$ cat src/rtl/uart_pkg.sv
// Shared types and constants for the round-robin UART transmit scheduler.
// Holds the FSM state encoding, parity mode values and the requester arbiter.
package uart_pkg;

  localparam int NUM_REQ = 4;

  localparam int PARITY_EVEN = 0;
  localparam int PARITY_ODD  = 1;

  typedef enum logic [2:0] {
    ST_IDLE,
    ST_START,
    ST_DATA,
    ST_PARITY,
    ST_STOP
  } uart_state_e;

  // Returns {found, index}. The search begins one past the last winner, so the
  // lowest offset k with a valid request wins; iterating k downward lets the
  // final overwrite be the closest requester.
  function automatic logic [2:0] rr_pick(input logic [NUM_REQ-1:0] valid,
                                         input logic [1:0]         last);
    logic [2:0] result;
    logic [1:0] idx;
    result = 3'b000;
    for (int k = NUM_REQ; k >= 1; k--) begin
      idx = last + 2'(k);
      if (valid[idx]) begin
        result = {1'b1, idx};
      end
    end
    return result;
  endfunction

endpackage

$ cat src/rtl/uart_tx_scheduler_if.sv
// Requester-side handshake bundle: four valid/data lanes and a one-hot ready.
// Requesters use the master view, the scheduler the slave view.
interface uart_tx_scheduler_if
  import uart_pkg::*;
#(
  parameter int DATA_BITS = 8
);

  logic [NUM_REQ-1:0]                req_valid;
  logic [NUM_REQ-1:0][DATA_BITS-1:0] req_data;
  logic [NUM_REQ-1:0]                req_ready;

  modport master (
    output req_valid,
    output req_data,
    input  req_ready
  );

  modport slave (
    input  req_valid,
    input  req_data,
    output req_ready
  );

endinterface

$ cat src/rtl/uart_baud_counter.sv
// Bit-period timer: counts clocks within one serial bit and flags the last one.
// Held at zero while clr is high so every bit starts from a clean count.
module uart_baud_counter #(
  parameter int CLKS_PER_BIT = 868
) (
  input  logic clk,
  input  logic rst_n,
  input  logic clr,
  output logic bit_done
);

  localparam int CNT_W = (CLKS_PER_BIT > 1) ? $clog2(CLKS_PER_BIT) : 1;

  logic [CNT_W-1:0] cnt_reg;

  assign bit_done = !clr && (cnt_reg == CNT_W'(CLKS_PER_BIT - 1));

  // Wrapping on bit_done doubles as the clear for the next state's entry.
  always_ff @(posedge clk or negedge rst_n) begin
    if (!rst_n) begin
      cnt_reg <= '0;
    end else if (clr || bit_done) begin
      cnt_reg <= '0;
    end else begin
      cnt_reg <= cnt_reg + 1'b1;
    end
  end

endmodule

$ cat src/rtl/uart_tx_scheduler.sv
// Four-requester UART transmitter: round-robin picks one pending byte per
// frame and serialises it as start, data (LSB first), optional parity, stop.
module uart_tx_scheduler
  import uart_pkg::*;
#(
  parameter int CLKS_PER_BIT = 868,
  parameter int DATA_BITS    = 8,
  parameter int PARITY_BITS  = 1,
  parameter int PARITY       = 1,
  parameter int STOP_BITS    = 1
) (
  input  logic                clk,
  input  logic                rst_n,
  uart_tx_scheduler_if.slave  req,
  output logic                TX,
  output logic                busy,
  output logic [1:0]          grant_id
);

  localparam int  BIT_W    = $clog2(DATA_BITS + 1);
  localparam logic PAR_ODD = (PARITY == PARITY_ODD);

  uart_state_e          state_reg;
  logic [BIT_W-1:0]     bit_cnt_reg;
  logic [DATA_BITS-1:0] shift_reg;
  logic                 parity_reg;
  logic [1:0]           last_reg;
  logic                 tx_reg;
  logic                 busy_reg;
  logic [1:0]           grant_reg;

  logic [2:0]           pick;
  logic                 pick_valid;
  logic [1:0]           pick_idx;
  logic                 accept;
  logic                 baud_clr;
  logic                 bit_done;
  logic [DATA_BITS-1:0] win_data;

  assign pick                  = rr_pick(req.req_valid, last_reg);
  assign {pick_valid, pick_idx} = pick;
  // Ready must follow the live valid so a requester that drops out before its
  // turn simply forfeits; rst_n gating keeps ready low throughout reset.
  assign accept   = (state_reg == ST_IDLE) && rst_n && pick_valid;
  assign win_data = req.req_data[pick_idx];
  assign baud_clr = (state_reg == ST_IDLE);

  for (genvar gi = 0; gi < NUM_REQ; gi++) begin : g_ready
    assign req.req_ready[gi] = accept && (pick_idx == 2'(gi));
  end

  uart_baud_counter #(
    .CLKS_PER_BIT(CLKS_PER_BIT)
  ) u_baud (
    .clk      (clk),
    .rst_n    (rst_n),
    .clr      (baud_clr),
    .bit_done (bit_done)
  );

  // TX is loaded alongside each state change so the line switches in the same
  // cycle the new state becomes visible.
  always_ff @(posedge clk or negedge rst_n) begin
    if (!rst_n) begin
      state_reg   <= ST_IDLE;
      bit_cnt_reg <= '0;
      shift_reg   <= '0;
      parity_reg  <= 1'b0;
      last_reg    <= 2'd3;
      tx_reg      <= 1'b1;
      busy_reg    <= 1'b0;
      grant_reg   <= 2'd0;
    end else begin
      case (state_reg)
        ST_IDLE: begin
          if (accept) begin
            state_reg   <= ST_START;
            tx_reg      <= 1'b0;
            busy_reg    <= 1'b1;
            grant_reg   <= pick_idx;
            last_reg    <= pick_idx;
            shift_reg   <= win_data;
            parity_reg  <= (^win_data) ^ PAR_ODD;
            bit_cnt_reg <= '0;
          end
        end

        ST_START: begin
          if (bit_done) begin
            state_reg <= ST_DATA;
            tx_reg    <= shift_reg[0];
            shift_reg <= shift_reg >> 1;
          end
        end

        ST_DATA: begin
          if (bit_done) begin
            if (bit_cnt_reg == BIT_W'(DATA_BITS - 1)) begin
              bit_cnt_reg <= '0;
              if (PARITY_BITS != 0) begin
                state_reg <= ST_PARITY;
                tx_reg    <= parity_reg;
              end else begin
                state_reg <= ST_STOP;
                tx_reg    <= 1'b1;
              end
            end else begin
              bit_cnt_reg <= bit_cnt_reg + 1'b1;
              tx_reg      <= shift_reg[0];
              shift_reg   <= shift_reg >> 1;
            end
          end
        end

        ST_PARITY: begin
          if (bit_done) begin
            state_reg   <= ST_STOP;
            tx_reg      <= 1'b1;
            bit_cnt_reg <= '0;
          end
        end

        ST_STOP: begin
          if (bit_done) begin
            if (bit_cnt_reg == BIT_W'(STOP_BITS - 1)) begin
              state_reg   <= ST_IDLE;
              busy_reg    <= 1'b0;
              bit_cnt_reg <= '0;
            end else begin
              bit_cnt_reg <= bit_cnt_reg + 1'b1;
            end
            tx_reg <= 1'b1;
          end
        end

        default: begin
          state_reg <= ST_IDLE;
          tx_reg    <= 1'b1;
          busy_reg  <= 1'b0;
        end
      endcase
    end
  end

  assign TX       = tx_reg;
  assign busy     = busy_reg;
  assign grant_id = grant_reg;

endmodule

$ cat src/flat_wrapper.sv
// flat-port wrapper written by rule: the top's interface ports become plain ports
module uart_tx_scheduler_flat import uart_pkg::*;
#(
  parameter int CLKS_PER_BIT = 868,
  parameter int DATA_BITS    = 8,
  parameter int PARITY_BITS  = 1,
  parameter int PARITY       = 1,
  parameter int STOP_BITS    = 1
)
  (clk, rst_n, TX, busy, grant_id, req_req_valid, req_req_data, req_req_ready);
  uart_tx_scheduler_if #(.DATA_BITS(DATA_BITS)) req_i ();
  input  logic clk;
  input  logic rst_n;
  output logic TX;
  output logic busy;
  output logic [1:0] grant_id;
  input wire logic [$bits(req_i.req_valid)-1:0] req_req_valid;
  input wire logic [$bits(req_i.req_data)-1:0] req_req_data;
  output wire logic [$bits(req_i.req_ready)-1:0] req_req_ready;
  assign req_i.req_valid = req_req_valid;
  assign req_i.req_data = req_req_data;
  assign req_req_ready = req_i.req_ready;
  uart_tx_scheduler #(.CLKS_PER_BIT(CLKS_PER_BIT), .DATA_BITS(DATA_BITS), .PARITY_BITS(PARITY_BITS), .PARITY(PARITY), .STOP_BITS(STOP_BITS)) u_core (.clk(clk), .rst_n(rst_n), .req(req_i), .TX(TX), .busy(busy), .grant_id(grant_id));
endmodule
$ cat config.mk
export PLATFORM = asap7
export DESIGN_NAME = uart_tx_scheduler_flat
export DESIGN_NICKNAME = d
export VERILOG_FILES = /design/src/rtl/uart_pkg.sv /design/src/rtl/uart_tx_scheduler_if.sv /design/src/rtl/uart_baud_counter.sv /design/src/rtl/uart_tx_scheduler.sv /design/src/flat_wrapper.sv
export SDC_FILE = /design/constraint.sdc
export NUM_CORES = 1
export LEC_CHECK = 0
export BUFFER_PORTS_ARGS = -buffer_cell BUFx2_ASAP7_75t_R
export CAP_MARGIN = 10
export CELL_PAD_IN_SITES_DETAIL_PLACEMENT = 1
export CELL_PAD_IN_SITES_GLOBAL_PLACEMENT = 1
export CORE_ASPECT_RATIO = 1.1
export CORE_UTILIZATION = 51
export CORNER = TC
export DETAILED_ROUTE_END_ITERATION = 8
export GPL_TIMING_DRIVEN = 0
export PLACE_DENSITY = 0.94
export RECOVER_POWER = 25
export SLEW_MARGIN = 30
export SYNTH_ARGS = -nofsm -noshare
export SYNTH_HDL_FRONTEND = slang
export SYNTH_HIERARCHICAL = 1
export SYNTH_MINIMUM_KEEP_SIZE = 0
export SYNTH_SLANG_ARGS = --single-unit
$ cat constraint.sdc
# times in ps, capacitances in fF
create_clock -name clk -period 1110 [get_ports clk]
set_input_delay 111 -clock clk [delete_from_list [all_inputs] [get_ports clk]]
set_output_delay 111 -clock clk [all_outputs]
set_load 1 [all_outputs]
* Word-level counts from Yosys, hierarchy flattened
Index checks and enable logic that the tools add are counted.
W data, S select, Z words.
** Operators by class
- Equal/unequal tests :: 18
- Add/sub/neg operators :: 5
- Mux-type cells :: 45
- $lt $le $gt $ge :: 5
- Reductions and logical operators :: 23
- Bitwise gates (word level) :: 2
** Operators by type and width (count)
- $mux W8 :: 5
- $mux W3 :: 11
- $mux W4 :: 6
- $pmux W8 S3 :: 1
- $bmux W8 S2 :: 1
- $pmux W4 S4 :: 1
- $lt A2 B3 Y1 const B :: 5
- $pmux W3 S5 :: 1
- $mux W1 :: 12
- $add A10 B1 Y10 const B :: 1
- $eq A10 B10 Y1 const B :: 1
- $mux W10 :: 1
- $ne A2 B2 Y1 const B :: 5
- $reduce_and A5 Y1 :: 2
- $bmux W1 S2 :: 4
- $ne A2 B1 Y1 const B :: 4
- $reduce_and A4 Y1 :: 2
- $reduce_xor A8 Y1 :: 1
- $logic_and A1 B1 Y1 :: 7
- $reduce_and A7 Y1 :: 1
- $eq A3 B2 Y1 const B :: 2
- $add A2 B2 Y2 const B :: 2
- $add A4 B1 Y4 const B :: 1
- $eq A2 B2 Y1 const B :: 2
- 18 further kinds :: 19
** Word-level totals
- Register bits after elaboration :: 32
- Word-level logic and storage cells :: 107
- Output and inout bits :: 8

* Depth between registers and ports, before layout
Gate-level depths: netlist of run 1.
- Word-level depth :: 10
- Gate-level depth with buffers :: 11
- Mapped depth without buffers :: 8

* Modules after synthesis
Netlist of run 1, hierarchy kept.
** Modules (own cells, without submodules)
- uart_tx_scheduler :: cells each 237, area an instance 34.613 um^2, times used 1
- uart_baud_counter :: cells each 45, area an instance 7.130 um^2, times used 1

* Least setup slack after synthesis of run 1
OpenSTA, ideal clock, no wires.
- Path type :: input to register
- From :: input port req_req_valid[2]
- To :: register u_core.parity_reg
- Setup time :: 19.2 ps
- Stages on the path :: 9
- Required time :: 1090.8 ps
- Data arrival time :: 377.9 ps
- Path slack :: 713.0 ps
- Cell sequence :: OR2x2 > OA31x2 > BUFx3 > OA211x2 > AOI211x1 > AO211x2 > AO211x2 > AND4x1 > OA31x2
** On the way
- Longest elaborated chain between the ends :: 10
- Elaborated cells on any way between the ends :: 18
** Ends and longest elaborated chain
- start: declaration :: RTL line flat_wrapper.sv:17 : input wire logic [$bits(req_i.req_valid)-1:0] req_req_valid;
- $bmux W1 S2 :: RTL line uart_pkg.sv:28 : if (valid[idx]) begin
- $mux W1 (implied by the code) :: RTL line uart_pkg.sv:28
- $mux W3 (3 in series) :: RTL line uart_pkg.sv:28
- $mux W3 * :: RTL line uart_pkg.sv:28
- $bmux W8 S2 :: RTL line uart_tx_scheduler.sv:45 : assign win_data = req.req_data[pick_idx];
- $mux W8 (implied by the code) :: RTL line uart_tx_scheduler.sv:45
- $reduce_xor A8 Y1 :: RTL line uart_tx_scheduler.sv:83 : parity_reg <= (^win_data) ^ PAR_ODD;
- $not A1 Y1 (no source line)
- end signal: assignment :: RTL line uart_tx_scheduler.sv:83
- end: declaration :: RTL line uart_tx_scheduler.sv:26 : logic parity_reg;
Every way passes the cells marked *; elsewhere a longest branch is shown, timed or not. The select of a mux whose other input is x is not followed.
A chain may end at the register's enable or synchronous reset.

* Final worst setup path of run 1
- From :: register u_core.last_reg[1]
- To :: output port req_req_ready[1]
** On the way
- Longest elaborated chain between the ends :: 8
- Elaborated cells on any way between the ends :: 18
** Ends and longest elaborated chain
- start: declaration :: RTL line uart_tx_scheduler.sv:27 : logic [1:0] last_reg;
- start signal: assignment :: RTL line uart_tx_scheduler.sv:81 : last_reg <= pick_idx;
- $add A2 B2 Y2 or $bmux W1 S2 (tied branches) :: RTL line uart_pkg.sv:27, uart_pkg.sv:28
- $bmux W1 S2 or $mux W1 (tied branches) :: RTL line uart_pkg.sv:28
- $mux W1 (implied by the code) or $mux W3 (tied branches) :: RTL line uart_pkg.sv:28
- $mux W3 (2 in series) :: RTL line uart_pkg.sv:28
- $mux W3 * :: RTL line uart_pkg.sv:28
- $eq A2 B1 Y1 or $logic_and A1 B1 Y1 (tied branches) :: RTL line uart_tx_scheduler.sv:49, uart_tx_scheduler.sv:44
- $logic_and A1 B1 Y1 * :: RTL line uart_tx_scheduler.sv:49 : assign req.req_ready[gi] = accept && (pick_idx == 2'(gi));
- end: declaration :: RTL line flat_wrapper.sv:19 : output wire logic [$bits(req_i.req_ready)-1:0] req_req_ready;
Marked as above.

==> results.md, run 1 <==
* Status: finished, final reports clean
* # DRC at 0
* Cell Chain, Critical Path: INVx2 -> OAI21x1 -> OAI21x1 -> BUFx6f -> AND3x1 -> BUFx2
* Util after Layout at 62.2%
* Max incr delay on CP at 91 ps
* I/O pins at 46
* M4 Use GR at around 2.4%
* Max Cap Violations at 0
* Layout cell share with drive strength beyond 1 at between 40 and 50%
* Min-Delay Path Class: reg2reg
* Routed wl M4 at 58 um
* Setup Buffers After CTS at 0
* Final Cell Area at a little under 50 sq um
* Crit-path slowest cell: DFFASRHQNx1
* PortBufs at 45
* Worst Path Max Fanout at 10
* Pleak at about 33 nW
* WHS Endpoint: u_core/TX$_DFFE_PN1P_
* Net switching power at 0.111 mW
* Comb power frac at 65.6%
* ANT cells at 0
* Slew Viols, Final at 0
* Cts hold-fix bufs at 0
* Vias in the first global route at approximately 3100
* Pwr dens at a little over 5000 nW/um^2
* CP Capture Type: output port
* Worst R2R Path Depth at 10
* Mapped cell area at approximately 42 sq um
* Cell taking the most area after synthesis: DFFASRHQNx1
* Largest net degree at the start of global routing at 37
* GR Util All Layers at under 10%
* Crit path buf inv count at 3
* Synth cell count leaders: DFFASRHQNx1, AO211x2, OA211x2
* Clock buffer count from CTS at 5
* Synth Instances at approximately 280
* First-pass GRT wire length at 1380 um
* Drt first pass iters at 2
* Dpl hpwl at 682 um
* Final min period at approximately 440 ps
* WP depth at 6
* Routed Antenna Nets at 0
* WHS Path Cells at 1
* CTS resizes at 0
* R2R Path Start: u_core/last_reg[1]$_DFFE_PN1P_
* Max FFs per register at 10
* Via count at 3089
* Skew-Pair Late Insertion Delay at 53 ps
* GRT M3 Usage at 18.2%
* CP startpoint kind: flip-flop
* Area grow syn2layout at 17.5%
* Final wirelength at 831 um
* Crit path max-delay family: flip-flops
* Die ar. at 122 sq um
* GP Congestion at ~0.54
* Power Internal at 0.139 mW
* Synth Register Bits at 32
* Clk pwr share at under 10%
* Area contributors post-synth: DFFASRHQNx1, AO211x2, OA211x2, AOI211x1, NAND2x1
* M2 usage at between 15 and 20%
* Top-count cell post-synth: DFFASRHQNx1
* Critical Path AT at 330 ps
* Top_reg_cell synth: DFFASRHQNx1
* CTS clk-pin slew, worst paths at 34 ps
* Die Y at 11.5 um
* Async set or reset register ratio after synthesis at 100%
* Setup violators final at 0
* Worst-case clock buffer depth at 2
* Synth warnings at 34
* Num rows at 34
* WL M2 at around 300 um
* CTS sink count at 32
* Core ar. at 78.8 sq um
* # fillers at 581
* Post-synthesis cell type count at 34
* Top-area cell type share of the netlist area at between 20% and 30%
* Worst Min Path Start: u_core/TX$_DFFE_PN1P_
* Clock skew at 6.31 ps
* Fmax at around 2.3 GHz
* RSZ-0062 raised after global routing: no
* Post-layout net count at 402
* Crit Path Category: reg2out
* Vias per cell at between 7 and 8
* Area after DPL at a little under 50 sq um
* Switching Share at 44.3%
* Max_slew headroom at about 50%
* Wire per inst at about 1.9 um
* Worst VDD drop at ~1.2 mV
* RR Endpoint: u_core/parity_reg$_DFFE_PN0P_
* H-tree depth at 2
* CTS tree: built
* DRT iter0 DRCs at 58
* GRT overflow at 0
* Mean Syn Cell Area at ~0.15 sq um
* Sum of negative setup slack at 0 ps
* Least-Margin Pin Slew at 155 ps
* Worst path required time at 999 ps
* Final hold violations at 0
* R2R setup slack at slightly above 700 ps
* Starting density of the core at between 50% and 60%
* Die X at 10.6 um
* Sequential share of power at 25.5%
* Seq/Total Area, Yosys at 29.1%
* Final period util at 39.8%
* Most numerous cell on the critical path: OAI21x1
* Tot Pwr at 0.250 mW
* Most crowded layer after global routing: M3
* Clock root cell: BUFx2
* Routed wl M3 at ~450 um
-- cells by family (layout without fill, tap and decap cells) --
group	after synthesis	count (layout)	synth area share, %
compound gates	125	125	45.1
simple gates	85	85	18.4
buf+inv	35	88	6.08
flops	32	32	29.1
xor+xnor	3	3	1.15
other cells	2	32	0.210
-- power groups by stage --
stage	logic [mW]	registers [mW]	clock network, mW
CTS	0.165	0.0638	0.0217
finish	0.164	0.0639	0.0222
floorplan	0.145	0.0627	0
global route	0.172	0.0648	0.0230
detailed placement	0.165	0.0648	0
global placement	0.161	0.0644	0
-- worst max path at each step --
stage / start / to / slack (ps)
2_1_floorplan: req_req_valid[2] / u_core/parity_reg$_DFFE_PN0P_ / 713
3_3_place_gp: req_req_valid[3] / u_core/parity_reg$_DFFE_PN0P_ / 672
3_5_place_dp: req_req_valid[3] / u_core/parity_reg$_DFFE_PN0P_ / 667
4_1_cts: u_core/last_reg[1]$_DFFE_PN1P_ / req_req_ready[1] / 672
5_1_grt: u_core/last_reg[1]$_DFFE_PN1P_ / req_req_ready[0] / 656
6_report: u_core/last_reg[1]$_DFFE_PN1P_ / req_req_ready[1] / 669
-- per-layer routing --
layer	share of wire, %	up-vias
M1	-	1204
M2	36	1731
M3	54	134
M4	7.0	20
M5	2.8	0
M6	0	0
M7	0	-
-- layout by cell type, fill, tap and decap left out, types with 5 or more instances in the layout --
| cell type | n |
|---|---|
| DFFASRHQNx1 | 32 |
| OR3x1 | 11 |
| AO21x1 | 12 |
| TIEHIx1 | 32 |
| NOR2x1 | 7 |
| OR2x2 | 5 |
| AOI21x1 | 6 |
| AND3x1 | 21 |
| AOI211x1 | 17 |
| OA211x2 | 26 |
| NAND2x1 | 22 |
| INVx1 | 18 |
| AND2x2 | 9 |
| OAI21x1 | 13 |
| AO211x2 | 28 |
| BUFx6f | 7 |
| OA21x2 | 9 |
| BUFx2 | 59 |
-- per-stage QoR --
stage | cells | hold slack, ps | setup WS (ps)
5_1_grt | 433 | 58.5 | 656
6_report | 433 | 56.1 | 669
4_1_cts | 433 | 56.4 | 672
2_1_floorplan | 312 | 55.1 | 713
3_5_place_dp | 425 | 58.0 | 667
3_3_place_gp | 425 | 57.0 | 672
-- cell type report --
| cell class | instances | area (sq um) | area share [%] |
|---|---|---|---|
| tap | 68 | 1.98 | 4.04 |
| clock buffer | 7 | 0.642 | 1.31 |
| timing repair buffer | 45 | 3.28 | 6.69 |
| buffer | 16 | 1.69 | 3.45 |
| clock inverter | 1 | 0.0729 | 0.149 |
| inverter | 19 | 0.846 | 1.72 |
| multi-input combinational | 213 | 27.0 | 55.0 |
| sequential | 32 | 12.1 | 24.7 |
| tie | 32 | 1.40 | 2.85 |
Power figures use the tool's default switching activity.
==> run 2, diff against run 1 <==
- CORE_UTILIZATION: 51 -> 47
- PLACE_DENSITY: 0.94 -> 0.88
- clock period: 1110 -> 420 ps (I/O delays scaled with it)
==> results.md, run 2 (same netlist as run 1, synthesis figures left out) <==
* Drt first pass iters at 4 (+2)
* Cts hold-fix bufs at 0 (unchanged)
* Dpl ws at 23.3 ps (-644 ps)
* Most frequent cells in the layout: BUFx2, DFFASRHQNx1, TIEHIx1
* Worst-case clock buffer depth at 2 (unchanged)
* Clock skew at 5.54 ps (-0.769 ps)
* Util after Layout at 56.8% (-5.4 points)
* Max incr delay on CP at 91 ps (about the same)
* Pleak at 32.6 nW (+0.11%)
* Final wirelength at 803 um (-3.4%)
* First-pass GRT wire length at 1380 um (unchanged)
* Clock root cell: BUFx2
* Die Y at 11.9 um (+3.4%)
* Max_slew headroom at 49.0% (-2.5 points)
* Max FFs per register at 10 (unchanged)
* H-tree depth at 2 (unchanged)
* GP Congestion at 0.541 (-0.44%)
* CP startpoint kind: flip-flop
* Slew Viols, Final at 0 (unchanged)
* Sum of negative setup slack at 0 ps (unchanged)
* CTS resizes at 0 (unchanged)
* Worst R2R Path Depth at 10 (unchanged)
* Setup violators final at 0 (unchanged)
* Fmax at 2.46 GHz
* GR Util All Layers at 7.73% (-0.64 points)
* Num rows at 36 (+5.9%)
* CP Capture Type: flip-flop
* RSZ-0062 raised after global routing: no
* Cell Chain, Critical Path: AND2x2 -> AO21x1 -> AO221x1 -> BUFx6f -> BUFx6f -> AOI211x1 -> OA211x2 -> AO211x2 -> AND4x1 -> OA31x2
* Final period util at 96.8%
* CTS clk-pin slew, worst paths at 35 ps (about the same)
* GRT overflow at 0 (unchanged)
* Core ar. at 86.6 sq um (+9.9%)
* Vias in the first global route at 3094 (+0.98%)
* Post-layout net count at 402 (unchanged)
* R2R Path Start: u_core/last_reg[1]$_DFFE_PN1P_
* Routed Antenna Nets at 0 (unchanged)
* Least-Margin Pin Slew at 163 ps (+7.85 ps)
* Max Cap Violations at 0 (unchanged)
* Commonest non-fill, non-tap cell in the layout: BUFx2
* Die ar. at 131 sq um (+7.0%)
* Min-Delay Path Class: in2async
* RR Endpoint: u_core/parity_reg$_DFFE_PN0P_
* Dpl hpwl at 668 um (-2.1%)
* Layout cell share with drive strength beyond 1 at 42.7% (unchanged)
* PortBufs at 45 (unchanged)
* Pwr dens at 13400 nW/um^2 (+160%)
* Crit Path Category: reg2reg
* Worst path required time at 455 ps (-544 ps)
* # DRC at 0 (unchanged)
* Final hold violations at 0 (unchanged)
* # fillers at 603 (+3.8%)
* Final setup margin at 13.2 ps (-655 ps)
* Starting density of the core at 48.2% (-4.8 points)
* Worst VDD drop at 2.82 mV (+140%)
* ANT cells at 0 (unchanged)
* Area grow syn2layout at 17.8%
* I/O pins at 46 (unchanged)
* CTS tree: built
* R2R setup slack at 13 ps (-691 ps)
* Vias per cell at 7.04 (-1.4%)
* Clock buffer count from CTS at 5 (unchanged)
* Worst Path Max Fanout at 10 (unchanged)
* Setup Buffers After CTS at 0 (unchanged)
* Crit-path slowest cell: DFFASRHQNx1
* Wire per inst at 1.84 um (-4.3%)
* Most numerous cell on the critical path: BUFx6f
* Largest net degree at the start of global routing at 37 (unchanged)
* Critical Path AT at 442 ps (+112 ps)
* DRT iter0 DRCs at 78 (+34%)
* Final min period at 407 ps
* Via count at 3075 (-0.45%)
* Skew-Pair Late Insertion Delay at 53 ps (about the same)
* Status: finished, final reports clean
* Die X at 11.0 um (+3.4%)
* CTS sink count at 32 (unchanged)
==> run 2: cell count changes in the layout (fill, tap and decap cells not counted) <==
cell   previous run  this run
INVx4             0         1
BUFx2            59        58
==> run 2: cell type report <==
type                       instances  area [sq um]  share of cell area, %
clock inverter                     2         0.160                  0.326
tie                               32          1.40                   2.85
timing repair buffer              45          3.28                   6.67
sequential                        32          12.1                   24.7
multi-input combinational        213          27.0                   54.9
tap                               72          2.10                   4.27
inverter                          19         0.846                   1.72
clock buffer                       6         0.569                   1.16
buffer                            16          1.69                   3.44
==> run 2: worst max-delay path by stage <==
stage	from	end	cells after the start
finish	u_core/last_reg[1]$_DFFE_PN1P_	u_core/parity_reg$_DFFE_PN0P_	10
global route	u_core/last_reg[1]$_DFFE_PN1P_	u_core/parity_reg$_DFFE_PN0P_	10
CTS	u_core/last_reg[1]$_DFFE_PN1P_	u_core/parity_reg$_DFFE_PN0P_	10
detailed placement	u_core/state_reg[0]$_DFFE_PN0P_	u_core/shift_reg[6]$_DFFE_PN0P_	11
global placement	u_core/state_reg[0]$_DFFE_PN0P_	u_core/shift_reg[6]$_DFFE_PN0P_	11
floorplan	u_core/last_reg[1]$_DFFE_PN1P_	u_core/parity_reg$_DFFE_PN0P_	10
==> run 2: report_power, final <==
part | total (mW) | internal (mW) | switching (mW)
Clock | 0.0580 | 0.0242 | 0.0338
Combinational | 0.432 | 0.212 | 0.220
Sequential | 0.168 | 0.131 | 0.0373
Total | 0.658 | 0.367 | 0.291
==> run 2: per-layer routing <==
metal  global-route usage (%)  share of wire [%]  wire (um)
M2                       16.1                 38        307
M3                       17.5                 54        432
M4                       2.17                6.0         48
M5                       1.50                1.9         15
M6                          0                  0          0
M7                          0                  0          0
==> run 2: through the flow <==
step	power, mW	hold slack (ps)	cell area, sq um	std cells
2_1_floorplan	0.548	15.3	43.1	312
6_report	0.658	9.71	49.2	437
3_5_place_dp	0.605	58.6	48.4	429
4_1_cts	0.661	12.7	49.2	437
5_1_grt	0.686	13.5	49.2	437
3_3_place_gp	0.595	57.1	48.4	429
==> run 2: worst max-delay path, delay by kind of cell, from the launching register on <==
kind                   cells  cell delay, ps
AO/OA/AOI/OAI              6             174
flip-flops                 1              91
AND/OR/NAND/NOR            2              69
buffers and inverters      2              49
==> run 3, diff against run 2 <==
- ABC_AREA: not set -> 1
- CORE_UTILIZATION: 47 -> 46
- PLACE_DENSITY: 0.88 -> 0.8
- TNS_END_PERCENT: not set -> 1
==> results.md, run 3 <==
* I/O pins at 46 (unchanged)
* CTS clk-pin slew, worst paths at 32 ps (-3 ps)
* Area after DPL at 49.0 sq um (+1.2%)
* Drt first pass iters at 3 (-1)
* GP Congestion at 0.550 (+1.7%)
* Worst path required time at 458 ps (+2 ps)
* Vias in the first global route at 3184 (+2.9%)
* Failing checks: setup timing
* Crit path max-delay family: XOR/XNOR gates
* Least-Margin Pin Slew at 152 ps (-11.4 ps)
* Die ar. at 134 sq um (+2.7%)
* Wire per inst at 1.73 um (-5.8%)
* ANT cells at 0 (unchanged)
* Final period util at 101% (+3.8 points)
* Dpl hpwl at 654 um (-2.1%)
* Cell taking the most area after synthesis: DFFASRHQNx1
* # DRC at 0 (unchanged)
* PortBufs at 45 (unchanged)
* Worst R2R Path Depth at 14 (+4)
* Clock skew at 5.18 ps (-0.361 ps)
* Worst VDD drop at 6.70 mV (+140%)
* Layout cell share with drive strength beyond 1 at 32.0% (-11 points)
* Worst Setup EP: u_core/parity_reg$_DFFE_PN0P_
* Slew Viols, Final at 0 (unchanged)
* Max FFs per register at 10 (unchanged)
* Synth warnings at 34 (unchanged)
* Synth Instances at 326 (+16%)
* Simple-gate share of the synthesized area at 30.8% (+12 points)
* Post-layout net count at 462 (+15%)
* Num rows at 36 (unchanged)
* RSZ-0062 raised after global routing: yes
* Compound-Gate Fraction of Synth Area at 26.8% (-18 points)
* Crit-path slowest cell: DFFASRHQNx1
* Top-count cell post-synth: INVx1
* Total area of sequential cells at 12.1 sq um (unchanged)
* Clock buffer count from CTS at 5 (unchanged)
* Layout Cells excl Fill at 497 (+14%)
* Status: finished with violations
* Seq/Total Area, Yosys at 28.7% (-0.31 points)
* CTS tree: built
* RR Endpoint: u_core/parity_reg$_DFFE_PN0P_
* GR Util All Layers at 8.17% (+0.44 points)
* Worst-case clock buffer depth at 2 (unchanged)
* R2R setup slack at -3 ps (-16 ps)
* Fmax at 2.37 GHz (-3.8%)
* R2R Path Start: u_core/last_reg[0]$_DFFE_PN1P_
* Final Cell Area at 52.3 sq um (+6.3%)
* Area grow syn2layout at 23.8%
* Final hold violations at 0 (unchanged)
* Adder-cell share of the synthesized area at 0% (unchanged)
* Die Y at 12.0 um (+1.3%)
* CTS sink count at 32 (unchanged)
* Pwr dens at 20200 nW/um^2 (+51%)
* Max incr delay on CP at 70 ps (-21 ps)
* Synth Register Bits at 32 (unchanged)
* Most frequent cells in the layout: BUFx2, INVx1, OAI21x1
* Die X at 11.1 um (+1.3%)
* Sum of negative setup slack at -3.84 ps (-3.84 ps)
* Final wirelength at 860 um (+7.1%)
* Tot Pwr at 1.06 mW (+61%)
* Area occupied by multi-input gates at 27.4 sq um (+1.7%)
* Async set or reset register ratio after synthesis at 100% (unchanged)
* Xor/xnor cell area share of the yosys netlist at 5.60% (+4.4 points)
* Largest net degree at the start of global routing at 34 (-8.1%)
* Top_reg_cell synth: DFFASRHQNx1
* Mean Syn Cell Area at 0.129 sq um (-13%)
* Top-area cell type share of the netlist area at 28.7% (-0.31 points)
* Clock root cell: BUFx2
* DRT iter0 DRCs at 74 (-5.1%)
* Max Cap Violations at 0 (unchanged)
* Mapped cell area at 42.2 sq um (+1.1%)
* Via count at 3124 (+1.6%)
* Post-synthesis cell type count at 37 (+8.8%)
* Dpl cells at 473 (+10%)
* WP depth at 14 (+4)
* Skew-Pair Late Insertion Delay at 53 ps (about the same)
* Crit Path Category: reg2reg
* Starting density of the core at 47.9% (-0.35 points)
* Setup violators final at 2 (+2)
* Crit path buf inv count at 3 (+1)
* First-pass GRT wire length at 1440 um (+4.7%)
* Core ar. at 88.2 sq um (+1.8%)
* Critical Path AT at 460 ps (+18 ps)
* Routed Antenna Nets at 0 (unchanged)
* Vias per cell at 6.29 (-11%)
* Max_slew headroom at 52.6% (+3.6 points)
* GRT overflow at 0 (unchanged)
* Synth cell count leaders: INVx1, OAI21x1, NOR2x1
* Commonest non-fill, non-tap cell in the layout: BUFx2
* CP startpoint kind: flip-flop
* Min-Delay Path Class: in2async
* Setup crit start: u_core/last_reg[0]$_DFFE_PN1P_
* H-tree depth at 2 (unchanged)
* Area contributors post-synth: DFFASRHQNx1, OAI21x1, NOR2x1, AOI21x1, NAND3x1
* CP Capture Type: flip-flop
* Final min period at 423 ps (+16.0 ps)
* Worst Path Max Fanout at 6 (-4)
* # fillers at 699 (+16%)
* Final setup margin at -2.75 ps (-16.0 ps)
* Combinational family with the most area after synthesis: simple AND/OR/NAND/NOR gates
* Cell Chain, Critical Path: BUFx4 -> XNOR2x1 -> OAI21x1 -> NAND2x1 -> BUFx3 -> AOI211x1 -> BUFx3 -> NOR3x1 -> OAI21x1 -> NAND2x2 -> XOR2x1 -> XOR2x1 -> XOR2x1 -> OAI21x1
* Pleak at 37.2 nW (+14%)
[run 3: cell types whose count changed after synthesis, moves of 9 or more]
| cell | before | now |
|---|---|---|
| INVx1 | 18 | 44 |
| NOR2x1 | 7 | 36 |
| AO211x2 | 28 | 0 |
| OAI21x1 | 13 | 38 |
| AND3x1 | 21 | 11 |
| OA211x2 | 26 | 3 |
| NOR2x2 | 0 | 9 |
| AOI21x1 | 6 | 24 |
| NAND3x1 | 0 | 16 |
| AO21x1 | 12 | 27 |
| AOI211x1 | 17 | 1 |
[run 3: repair_timing]
item                                    4_1_cts  5_1_grt
endpoints found under the setup margin       13        5
resized for setup                            28        5
setup buffers                                12        1
hold buffers                                  0        0
cloned                                        2        1
pin swaps                                    14        7
[run 3: routing by layer]
metal | vias up | track usage (%) | wire length (um) | share of wire (%)
M7 | - | 0 | 0 | 0
M6 | 0 | 0 | 0 | 0
M5 | 2 | 2.53 | 35 | 4.1
M4 | 44 | 1.63 | 38 | 4.4
M3 | 99 | 16.9 | 447 | 52
M2 | 1751 | 18.5 | 338 | 39
M1 | 1228 | - | - | -
[run 3: logic make-up after synthesis]
kind of cell | Yosys count
and+or+nand+nor | 119
DFF | 32
other | 2
AOI/OAI and AO/OA | 103
xor gates and xnor gates | 14
buffers and inverters | 56
[run 3: report_power, final]
group	internal (mW)	switching, mW
Sequential	0.124	0.0292
Clock	0.0253	0.0317
Combinational	0.362	0.485
[run 3: final cells by class]
class	count	area share [%]
Inverter	47	4.38
Timing Repair Buffer	61	9.51
Multi-Input combinational cell	236	52.5
Clock buffer	7	1.23
Tap cell	72	4.02
Tie cell	32	2.68
Buffer	9	2.32
Clock inverter	1	0.140
Sequential cell	32	23.2
[run 3: worst min-delay path by stage]
stage | start | end | slack [ps]
2_1_floorplan | rst_n | u_core/TX$_DFFE_PN1P_ | 15
3_3_place_gp | u_core/shift_reg[2]$_DFFE_PN0P_ | u_core/shift_reg[2]$_DFFE_PN0P_ | 56
3_5_place_dp | u_core/shift_reg[5]$_DFFE_PN0P_ | u_core/shift_reg[5]$_DFFE_PN0P_ | 57
4_1_cts | rst_n | u_core/bit_cnt_reg[0]$_DFFE_PN0P_ | 12
5_1_grt | rst_n | u_core/u_baud/cnt_reg[7]$_DFF_PN0_ | 9
6_report | rst_n | u_core/u_baud/cnt_reg[7]$_DFF_PN0_ | 10
[run 3: through the flow]
| stage | worst slack, ps | hold WS, ps | util, % |
|---|---|---|---|
| floorplan | -3.14 | 15.3 | - |
| global placement | -32.3 | 55.9 | 55.6 |
| detailed placement | -35.7 | 56.7 | 55.6 |
| CTS | -2.60 | 12.2 | 59.0 |
| global route | -16.3 | 8.72 | 59.3 |
| finish | -2.75 | 9.54 | 59.3 |
